--- src/rtl/wt_seq_operand_accumulator.sv ---
// rtl/wt_seq_operand_accumulator.sv - serial operand accumulator feeding the Wallace-tree cross-check
// Collects NUM_OPS operands one per beat, then holds the sum and the packed operand set until taken.
module wt_seq_operand_accumulator #(
    parameter int WIDTH     = 4,
    parameter int NUM_OPS   = 4,
    parameter int OUT_WIDTH = 6
) (
    input  logic                       CLK,
    input  logic                       RST,
    input  logic [WIDTH-1:0]           OPERAND,
    input  logic                       OP_VALID,
    output logic                       OP_READY,
    output logic [OUT_WIDTH-1:0]       RESULT,
    output logic [NUM_OPS*WIDTH-1:0]   OPS_PACKED,
    output logic                       RES_VALID,
    input  logic                       RES_READY,
    output logic                       BUSY
);

    localparam int CW = $clog2(NUM_OPS + 1);
    localparam logic [CW-1:0] LAST_BEAT = CW'(NUM_OPS - 1);

    typedef enum logic {
        S_COLLECT,
        S_HOLD
    } state_t;

    state_t                     state_q, state_d;
    logic [CW-1:0]              count_q, count_d;
    logic [OUT_WIDTH-1:0]       acc_q, acc_d;
    logic [OUT_WIDTH-1:0]       result_q, result_d;
    logic [NUM_OPS*WIDTH-1:0]   ops_q, ops_d;
    logic [OUT_WIDTH-1:0]       sum;

    assign sum = acc_q + OUT_WIDTH'(OPERAND);

    always_ff @(posedge CLK) begin
        if (RST) begin
            state_q  <= S_COLLECT;
            count_q  <= '0;
            acc_q    <= '0;
            result_q <= '0;
            ops_q    <= '0;
        end else begin
            state_q  <= state_d;
            count_q  <= count_d;
            acc_q    <= acc_d;
            result_q <= result_d;
            ops_q    <= ops_d;
        end
    end

    always_comb begin
        state_d  = state_q;
        count_d  = count_q;
        acc_d    = acc_q;
        result_d = result_q;
        ops_d    = ops_q;
        case (state_q)
            S_COLLECT: begin
                if (OP_VALID) begin
                    acc_d = sum;
                    ops_d[int'(count_q)*WIDTH +: WIDTH] = OPERAND;
                    count_d = count_q + 1'b1;
                    // Final beat: the result register is loaded on the same edge that enters HOLD.
                    if (count_q == LAST_BEAT) begin
                        state_d  = S_HOLD;
                        result_d = sum;
                    end
                end
            end
            S_HOLD: begin
                if (RES_READY) begin
                    state_d = S_COLLECT;
                    acc_d   = '0;
                    count_d = '0;
                end
            end
            default: state_d = S_COLLECT;
        endcase
    end

    assign OP_READY   = (state_q == S_COLLECT);
    assign RES_VALID  = (state_q == S_HOLD);
    assign BUSY       = (count_q != '0) || (state_q == S_HOLD);
    assign RESULT     = result_q;
    assign OPS_PACKED = ops_q;

endmodule

--- config.mk ---
export PLATFORM = asap7
export DESIGN_NAME = wt_seq_operand_accumulator
export DESIGN_NICKNAME = d
export VERILOG_FILES = /design/src/rtl/wt_seq_operand_accumulator.sv
export SDC_FILE = /design/constraint.sdc
export NUM_CORES = 1
export LEC_CHECK = 0
export CORE_UTILIZATION = 45
export CORNER = BC
export CTS_CLUSTER_DIAMETER = 10
export CTS_CLUSTER_SIZE = 40
export DETAILED_ROUTE_END_ITERATION = 7
export DONT_BUFFER_PORTS = 1
export GPL_ROUTABILITY_DRIVEN = 1
export SLEW_MARGIN = 20
export SYNTH_ARGS = -nofsm -noshare
export SYNTH_HDL_FRONTEND = slang
export SYNTH_SLANG_ARGS = --single-unit
--- constraint.sdc ---
# times in ps, capacitances in fF
create_clock -name CLK -period 250 [get_ports CLK]
set_input_delay 50 -clock CLK [delete_from_list [all_inputs] [get_ports CLK]]
set_output_delay 50 -clock CLK [all_outputs]
set_load 2 [all_outputs]
Word-level counts from Yosys, hierarchy flattened. Index checks and enable logic that the tools add are counted.

$add $sub $neg: 3. Equal/unequal tests: 3. Shift operators: 2. Multiplexer cells: 11. Bitwise logic cells: 1. Reductions and logical operators: 5.

Operators by type and width (count): $neg 5->33 (1); $shift 4x33->16 const A (1); $shiftx 4x33->16 (1); $bwmux 16 (1); $mux 6 (2); $pmux 6 s2 (1); $add 6x4->6 (1); $mux 3 (2); $pmux 3 s2 (1); $ne 2x2->1 const B (2); $reduce_and 2->1 (2); $add 3x1->3 const B (1); $eq 3x2->1 const B (1); $mux 1 (3); $reduce_and 3->1 (1); $reduce_bool 3->1 (1); $pmux 1 s2 (1); $logic_or 1x1->1 (1); $not 1->1 (1).

Bits in registers: 32.

Depth between registers and ports, before layout. Gate-level depths: netlist of the first run.

Word-level depth: 4. Mapped depth: 8. Depth with buffers taken out: 8.

Least setup slack after synthesis of the first run. Ideal clock, no wire load.

Kind: flip-flop to flip-flop. Start: register acc_q[0]. End: register result_q[3] (netlist: RESULT[3]). Library setup time: 15.2 ps. Arrival: 193.5 ps. Required time: 234.8 ps. Slack: 41.3 ps. Stages on the path, launching flop included: 9. Cells stage by stage: DFFHQNx1 INVx1 AND2x2 FAx1 FAx1 XNOR2x2 XNOR2x2 NAND2x1 OA211x2.

Word-level cells in the longest chain between the ends: 1.

RTL lines: start: declaration (line 30) `logic [OUT_WIDTH-1:0] acc_q, acc_d;`; start signal: assignment (line 41) `acc_q <= '0;`; start signal: assignment (line 47) `acc_q <= acc_d;`; $add 6x4->6 (line 35) `assign sum = acc_q + OUT_WIDTH'(OPERAND);`; end signal: assignment (line 48) `result_q <= result_d;`; end: declaration (line 31) `logic [OUT_WIDTH-1:0] result_q, result_d;`.

No other way between the ends. A chain may end at the register's enable or synchronous reset.

Final worst setup path of the first run. Ends and elaborated chain as after synthesis.

==> results of run 1 <==
## cells in the mapped netlist, drive strengths merged
| cell type | count | area (sq um) |
|---|---|---|
| INV | 35 | 1.57 |
| BUF | 8 | 0.685 |
| XNOR2 | 3 | 0.481 |
| FA | 2 | 0.408 |
| OA211 | 21 | 2.45 |
| OA21 | 7 | 0.714 |
| AND4 | 1 | 0.102 |
| AO21 | 10 | 0.875 |
| OR2 | 2 | 0.175 |
| AO221 | 3 | 0.481 |
| DFFHQN | 32 | 9.33 |
| NAND2 | 21 | 1.90 |
| AOI21 | 2 | 0.233 |
| OR4 | 2 | 0.204 |
| OR3 | 3 | 0.262 |
| OAI22 | 2 | 0.292 |
| AO32 | 1 | 0.117 |
| AND2 | 6 | 0.583 |
| NOR2 | 9 | 0.787 |
| MAJ | 2 | 0.262 |
| AND3 | 3 | 0.262 |
## cell families after synthesis
family	Yosys count
fa+ha+maj	4
simple gates	47
flops	32
compound gates	46
xor+xnor	3
buf+inv	43
## power by group
group / internal [uW] / total, uW / switching, uW
registers: 205 / 212 / 7.78
logic: 29.6 / 61.8 / 32.2
clock network: 48.2 / 118 / 69.5
total: 283 / 392 / 110
## worst min-delay path by stage
stage,endpoint,slack [ps],cells past startpoint
global placement,count_q[2]$_SDFFE_PP0P_,46,1
floorplan,acc_q[1]$_SDFFE_PP0P_,47,2
detailed placement,count_q[2]$_SDFFE_PP0P_,46,1
CTS,count_q[2]$_SDFFE_PP0P_,4,1
finish,count_q[2]$_SDFFE_PP0P_,4,1
global route,count_q[2]$_SDFFE_PP0P_,2,1
## state kept, by name, indices dropped and copies added, names as in the netlist
| register | count |
|---|---|
| RESULT | 6 |
| count_q | 3 |
| RES_VALID | 1 |
| OPS_PACKED | 16 |
| acc_q | 6 |
## critical path, cell delays in order (launching register included)
cell and delay (ps):
DFFHQNx1 50, INVx1 8, AND2x2 17, FAx1 27, FAx1 22, XNOR2x2 28, XNOR2x2 26, NAND2x1 7
OA211x2 21
## final cells by class
| cell class | count | area share (%) |
|---|---|---|
| multi-input cells | 100 | 44.5 |
| flip-flops and latches | 32 | 39.2 |
| inverters | 35 | 6.62 |
| well taps | 50 | 6.13 |
| clock buffers | 7 | 2.51 |
| repair buffers | 2 | 0.735 |
| clock inverters | 1 | 0.306 |
## routing by layer
layer  vias up  track usage [%]  part of all wire (%)
M1         570                -                     -
M2         739             14.2                    41
M3          77             11.1                    43
M4          19             3.85                    11
M5           0             3.22                   5.2
M6           0                0                     0
M7           -                0                     0
## per-stage QoR
step	hold slack [ps]	utilization [%]	setup WS, ps	power [uW]	instances
after detailed placement	46.2	49.2	34.5	282	219
after CTS	3.57	50.6	36.5	394	227
after global placement	46.0	49.2	36.9	281	219
after floorplan	47.1	-	41.3	280	175
final	4.03	50.6	36.1	392	227
after global routing	1.65	50.6	28.4	402	227
==> flow_summary.json, run 1 <==
{
  "status": "completed",
  "dieArea_sq_um": 81.4,
  "end_kind": "flop",
  "drc_errors": 0,
  "vias": 1405,
  "crit_arrival_ps": 244,
  "synth_area_sq_um": 22.2,
  "layout_commonest_cell": "INVx1",
  "fin_crit_ps": 214,
  "crit_required_ps": 280,
  "avgSynthCellArea_sq_um": 0.127,
  "core_sq_um": 47.0,
  "netlist_instances": 175,
  "fmax_mhz": 4670,
  "route.m3.wl_um": 171,
  "synth-compound-area-share_pct": 23.3,
  "vdd_drop_max_uv": 3260,
  "yosys.area_share.simple_pct": 19.3,
  "dr.pass1.iters": 2,
  "antenna_cells": 0,
  "cp_max_fo": 4,
  "synthAdderAreaFrac_pct": 3.02,
  "vias_per_cell": 6.19,
  "fin_crit_sh_pct": 85.6,
  "yosysUniqueCellTypes": 26,
  "area_growth_syn_to_layout_pct": 7.30,
  "p_leak_uw": 0.0144,
  "grt_pass1_vias": 1386,
  "detail_route.wl_per_cell_um": 1.77,
  "m4WireLength_um": 44,
  "drt-total-wl_um": 402,
  "die_h_um": 9.02,
  "synth_xor_area_share_pct": 2.17,
  "ys_warn_count": 1,
  "hold_viol_final": 0,
  "cts_sinks": 32,
  "multiInputGateArea_sq_um": 10.6,
  "fillers": 270,
  "hold_path.startpoint": "RST",
  "grt_start_max_net_pins": 27,
  "ys_ff_latch": 32,
  "maxCapViolations": 0,
  "fin_area_sq_um": 23.8,
  "grt_pass1_wl_um": 654,
  "fin_nets": 186,
  "portBuffers": 0,
  "cts_buffer_depth": 2,
  "ios": 33,
  "maxSlewViolCount": 0,
  "mostFrequentLayoutCells": "INVx1 (34), DFFHQNx1 (32), OA211x2 (21)",
  "clk_pin_slew_worst_paths_ps": 24,
  "r2r-start": "acc_q[0]$_SDFFE_PP0P_",
  "ctsHoldBuffers": 0,
  "cts_tree": "done",
  "ant_nets": 0,
  "power_density_mw_per_mm2": 16500,
  "clock_latency_ps": 37,
  "overflow": 0,
  "numCtsBuffers": 5,
  "place_congestion": 0.506,
  "drt_iter0_drc": 58,
  "crit_type": "reg2reg",
  "wl_m2_um": 164,
  "tns_ps": 0,
  "cts-resized-gates": 0,
  "postPlaceCellArea_sq_um": 23.1,
  "max_slew_margin_pct": 65.9,
  "start_util_pct": 47.2,
  "min_path_type": "in2reg",
  "dp_hpwl_um": 299,
  "seqCellArea_sq_um": 9.33,
  "rows": 25,
  "rr_endpoint": "RESULT[3]$_SDFFE_PP0P_",
  "syn_nets": 185,
  "gr-usage-all-layers_pct": 6.54,
  "startpoint": "acc_q[0]$_SDFFE_PP0P_",
  "reg2reg_setup_slack_ps": 36,
  "rsz0062_at_grt": "no",
  "ys_seq_area_share_pct": 42.1,
  "tightest_slew_ps": 109,
  "htree_num_levels": 2,
  "die_x_um": 9.02,
  "clock_skew_ps": 2.91,
  "cts-root-buf": "BUFx2",
  "finalSetupViolations": 0,
  "startpoint_type": "flop",
  "post-cts-setup-buffers": 0,
  "drive_above_1_share_pct": 31.6,
  "rr_worst_depth": 8,
  "synth_comb_area_leader": "compound AO/OA/AOI/OAI gates",
  "crit_end": "RESULT[3]$_SDFFE_PP0P_"
}
No activity file was read; power rests on OpenSTA's default activity.
==> inputs of run 2 (changes only) <==
--- a/config.mk
+++ b/config.mk
@@ -5,6 +5,7 @@
 export SDC_FILE = /design/constraint.sdc
 export NUM_CORES = 1
 export LEC_CHECK = 0
+export ABC_AREA = 1
 export CORE_UTILIZATION = 45
 export CORNER = BC
 export CTS_CLUSTER_DIAMETER = 10
==> flow_summary.json, run 2 <==
{
  "mostFrequentLayoutCells": "INVx1 (34), DFFHQNx1 (32), NAND2x1 (22)",
  "ant_nets": 0,
  "gr-usage-all-layers_pct": 5.94,
  "crit_required_ps": 280,
  "grt_pass1_wl_um": 633,
  "maxCapViolations": 0,
  "finalSetupViolations": 0,
  "crit_arrival_ps": 232,
  "critPathBufInv": 2,
  "syn_nets": 187,
  "rsz0062_at_grt": "no",
  "htree_num_levels": 2,
  "grt_pass1_vias": 1358,
  "cts_tree": "done",
  "fillers": 296,
  "drt-total-wl_um": 384,
  "tightest_slew_ps": 138,
  "tns_ps": 0,
  "maxSlewViolCount": 0,
  "grt_start_max_net_pins": 30,
  "fin_crit_ps": 202,
  "avgSynthCellArea_sq_um": 0.129,
  "cts-resized-gates": 0,
  "vdd_drop_max_uv": 2630,
  "layout_commonest_cell": "INVx1",
  "drc_errors": 0,
  "clock_skew_ps": 2.79,
  "fin_crit_sh_pct": 80.8,
  "yosys.area_share.simple_pct": 18.3,
  "die_h_um": 9.12,
  "drive_above_1_share_pct": 33.1,
  "numCtsBuffers": 5,
  "p_leak_uw": 0.0145,
  "fin_nets": 187,
  "total_power_uw": 399,
  "hold_viol_final": 0,
  "vias": 1361,
  "power_density_mw_per_mm2": 16500,
  "fmax_mhz": 4950,
  "portBuffers": 0,
  "fin_ws_ps": 48.1,
  "synth_comb_area_leader": "compound AO/OA/AOI/OAI gates",
  "slowest_delay_ps": 43,
  "place_ws_ps": 46.0,
  "core_sq_um": 49.7,
  "status": "completed",
  "dieArea_sq_um": 83.2,
  "drt_iter0_drc": 15,
  "overflow": 0,
  "netlist_instances": 177,
  "ys_top_cells_by_count": "INVx1 (34), DFFHQNx1 (32), NAND2x1 (22)",
  "cp_max_fo": 3,
  "cp_slowest_cell": "DFFHQNx1",
  "dr.pass1.iters": 2,
  "min_path_type": "in2reg",
  "place_congestion": 0.488,
  "post-cts-setup-buffers": 0,
  "clk_pin_slew_worst_paths_ps": 23,
  "synthAdderAreaFrac_pct": 1.79,
  "cts-root-buf": "BUFx2",
  "synth_area_leaders": "DFFHQNx1 (41%), NAND2x1 (8.4%), OA211x2 (7.7%)",
  "synth-compound-area-share_pct": 23.8,
  "dp_hpwl_um": 278,
  "ys_seq_area_share_pct": 40.9,
  "largest_reg_flops": 16,
  "yosysUniqueCellTypes": 27,
  "vias_per_cell": 5.92,
  "ys_ff_latch": 32,
  "area_growth_syn_to_layout_pct": 5.81,
  "yosysTopAreaCellShare_pct": 40.9,
  "die_x_um": 9.12,
  "path_cells": "INVx1, AND2x2, FAx1, INVx1, NAND2x1, NAND2x1, OAI21x1, XOR2x1, OA21x2",
  "end_kind": "flop",
  "rows": 26,
  "antenna_cells": 0,
  "yosysTopAreaCell": "DFFHQNx1",
  "cts_sinks": 32,
  "synth_xor_area_share_pct": 2.88,
  "synthArstFlopShare_pct": 0,
  "cts_buffer_depth": 2,
  "reg2reg_setup_slack_ps": 48,
  "ctsHoldBuffers": 0,
  "ys_warn_count": 1,
  "startpoint_type": "flop",
  "detail_route.wl_per_cell_um": 1.67,
  "ios": 33,
  "start_util_pct": 45.9,
  "ys.flop_type": "DFFHQNx1",
  "max_slew_margin_pct": 56.8,
  "clock_latency_ps": 37,
  "yosysMostFrequentCell": "INVx1",
  "synth_area_sq_um": 22.8,
  "crit_type": "reg2reg",
  "critPathTopFamily": "flip-flops",
  "final_core_util_pct": 48.6
}
==> run 2: through the flow <==
stage,instances,instance area (sq um),hold WS [ps]
5_1_grt,230,24.1,0.648
3_3_place_gp,222,23.5,45.1
2_1_floorplan,177,22.8,44.0
3_5_place_dp,222,23.5,45.1
6_report,230,24.1,2.99
4_1_cts,230,24.1,2.29
==> run 2: logic make-up (layout without fill, tap and decap cells) <==
logic type / after synthesis / after routing
AO/OA/AOI/OAI: 49 / 49
buffers and inverters: 47 / 48
AND/OR/NAND/NOR: 43 / 43
flip-flops: 32 / 32
XOR/XNOR: 4 / 4
adder cells (fa/ha/maj): 2 / 2
==> run 2: per-layer routing <==
metal | vias to the layer above | part of all wire, % | track usage (%) | wire length (um)
M1 | 549 | - | - | -
M2 | 728 | 43 | 12.9 | 166
M3 | 68 | 44 | 11.0 | 168
M4 | 16 | 9.6 | 3.54 | 37
M5 | 0 | 3.1 | 1.65 | 12
M6 | 0 | 0 | 0 | 0
M7 | - | 0 | 0 | 0
==> run 2: final timing paths <==
kind	start	end	cells after the start
worst max-delay path	acc_q[0]$_SDFFE_PP0P_	RESULT[4]$_SDFFE_PP0P_	9
worst min-delay path	RST	acc_q[4]$_SDFFE_PP0P_	1
worst max register to register	acc_q[0]$_SDFFE_PP0P_	RESULT[4]$_SDFFE_PP0P_	9
worst min register to register	RESULT[5]$_SDFFE_PP0P_	RESULT[5]$_SDFFE_PP0P_	2
==> run 2: layout make-up <==
cell class	instances	area [sq um]	share of cell area [%]
multi-input cells	98	10.7	44.3
flip-flops and latches	32	9.33	38.6
inverters	40	1.94	8.03
well taps	52	1.52	6.28
clock buffers	7	0.598	2.48
clock inverters	1	0.0729	0.302
==> run 2: where the power goes <==
part / internal, uW / switching, uW / total [uW]
Sequential: 205 / 7.77 / 213
Combinational: 30.9 / 37.1 / 68.0
Clock: 48.2 / 69.9 / 118
Total: 284 / 115 / 399
==> inputs of run 3 (changes only) <==
==> constraint.sdc (replaced) <==
# times in ps, capacitances in fF
create_clock -name CLK -period 180 [get_ports CLK]
set_input_delay 36 -clock CLK [delete_from_list [all_inputs] [get_ports CLK]]
set_output_delay 36 -clock CLK [all_outputs]
set_load 2 [all_outputs]
==> flow_summary.json, run 3 (synthesized netlist as in run 2, its figures left out) <==
{
  "overflow": 0,
  "place_ws_ps": -8.89,
  "clk_pin_slew_worst_paths_ps": 23,
  "fin_hold_ws_ps": 4.40,
  "maxCapViolations": 0,
  "postPlaceCellArea_sq_um": 24.3,
  "grt_start_max_net_pins": 30,
  "reg2reg_setup_slack_ps": -8,
  "portBuffers": 0,
  "r2r-start": "acc_q[0]$_SDFFE_PP0P_",
  "gr-usage-all-layers_pct": 6.02,
  "cts_tree": "done",
  "drive_above_1_share_pct": 37.0,
  "internal_power_uw": 420,
  "die_x_um": 9.12,
  "mostFrequentLayoutCells": "INVx1 (34), DFFHQNx1 (32), NAND2x1 (22)",
  "vias": 1451,
  "htree_num_levels": 2,
  "max_slew_margin_pct": 84.0,
  "worstHoldEndpoint": "acc_q[5]$_SDFFE_PP0P_",
  "sw_frac_of_total_pct": 27.6,
  "dieArea_sq_um": 83.2,
  "tightest_slew_ps": 51.2,
  "power_density_mw_per_mm2": 23000,
  "clock_latency_ps": 37,
  "hold_path.startpoint": "RST",
  "maxSlewViolCount": 0,
  "startpoint_type": "flop",
  "clockPowerShare_pct": 31.1,
  "end_kind": "flop",
  "min_path_type": "in2reg",
  "fin_area_sq_um": 25.2,
  "rsz0062_at_grt": "yes",
  "place_congestion": 0.508,
  "fin_crit_ps": 188,
  "vias_per_cell": 6.02,
  "startpoint": "acc_q[0]$_SDFFE_PP0P_",
  "grt_pass1_vias": 1359,
  "antenna_cells": 0,
  "p_leak_uw": 0.0159,
  "rr_endpoint": "acc_q[2]$_SDFFE_PP0P_",
  "drc_errors": 0,
  "clock_skew_ps": 2.91,
  "p_seq_share_pct": 50.9,
  "grt_pass1_wl_um": 640,
  "die_h_um": 9.12,
  "largest_reg_flops": 16,
  "drt-total-wl_um": 391,
  "drt_iter0_drc": 28,
  "cts-root-buf": "BUFx2",
  "cp_max_fo": 2,
  "start_util_pct": 45.9,
  "hold_viol_final": 0,
  "fin_ws_ps": -8.43,
  "dp_hpwl_um": 291,
  "pwr-share-comb_pct": 18.0,
  "layout_commonest_cell": "INVx1",
  "crit_arrival_ps": 219,
  "cts_buffer_depth": 2,
  "status": "finished, violations left",
  "fin_nets": 198,
  "ant_nets": 0,
  "dr.pass1.iters": 3,
  "cts_sinks": 32,
  "rr_worst_depth": 7,
  "ios": 33,
  "core_sq_um": 49.7,
  "crit_required_ps": 210,
  "whs_path_depth": 2,
  "violations": "setup timing",
  "fmax_mhz": 5310,
  "finalSetupViolations": 6,
  "power.switching_uw": 160,
  "cts-resized-gates": 0,
  "rows": 26,
  "crit_type": "reg2reg",
  "area_growth_syn_to_layout_pct": 10.5,
  "numCtsBuffers": 5,
  "vdd_drop_max_uv": 4570,
  "fin_crit_sh_pct": 105,
  "detail_route.wl_per_cell_um": 1.62
}
## run 3: changes by cell type in the layout (fill, tap and decap cells not counted), sizes merged
cell  previous run  this run
BUF              7        18
## run 3: worst max path at each step
stage	endpoint	cells after the start
floorplan	RESULT[4]$_SDFFE_PP0P_	9
global placement	acc_q[2]$_SDFFE_PP0P_	7
detailed placement	acc_q[2]$_SDFFE_PP0P_	7
CTS	acc_q[2]$_SDFFE_PP0P_	7
global route	acc_q[2]$_SDFFE_PP0P_	7
finish	acc_q[2]$_SDFFE_PP0P_	7
## run 3: per-layer routing
| layer | vias up | global-route usage [%] | wire [um] |
|---|---|---|---|
| M1 | 572 | - | - |
| M2 | 791 | 13.1 | 156 |
| M3 | 70 | 10.9 | 179 |
| M4 | 18 | 3.54 | 39 |
| M5 | 0 | 2.05 | 16 |
| M6 | 0 | 0 | 0 |
| M7 | - | 0 | 0 |
## run 3: through the flow
step	std cells	TNS (ps)	total power [uW]	utilization, %
floorplan	177	-55.8	400	-
CTS	241	-32.5	583	50.8
detailed placement	231	-39.2	409	49.0
global placement	231	-22.9	408	49.0
global route	241	-71.2	597	50.8
finish	241	-27.0	579	50.8
## run 3: repair_timing
action	in CTS	in global routing
hold buffers	1	0
pin swaps	4	1
endpoints found under the setup margin	8	7
setup buffers	1	0
endpoints found under the hold margin	3	0
gates cloned	0	0
## run 3: cell type report
cell class	count	area (sq um)
fillers	272	24.4
multi-input cells	98	10.7
flip-flops and latches	32	9.33
inverters	40	1.94
well taps	52	1.52
repair buffers	11	1.01
clock buffers	7	0.671
clock inverters	1	0.0729
## run 3: worst max-delay path: stages, from the launching register on
cell	delay, ps
DFFHQNx1	42
INVx1	9
AND2x2	17
FAx1	19
BUFx3	20
FAx1	38
AO22x1	21
AND2x2	14
## run 3: power groups by stage
stage               Clock (uW)  Combinational [uW]  Sequential (uW)
global placement             0                 102              306
floorplan                    0                94.0              306
finish                     180                 104              295
CTS                        183                 105              295
detailed placement           0                 103              306
global route               191                 110              296
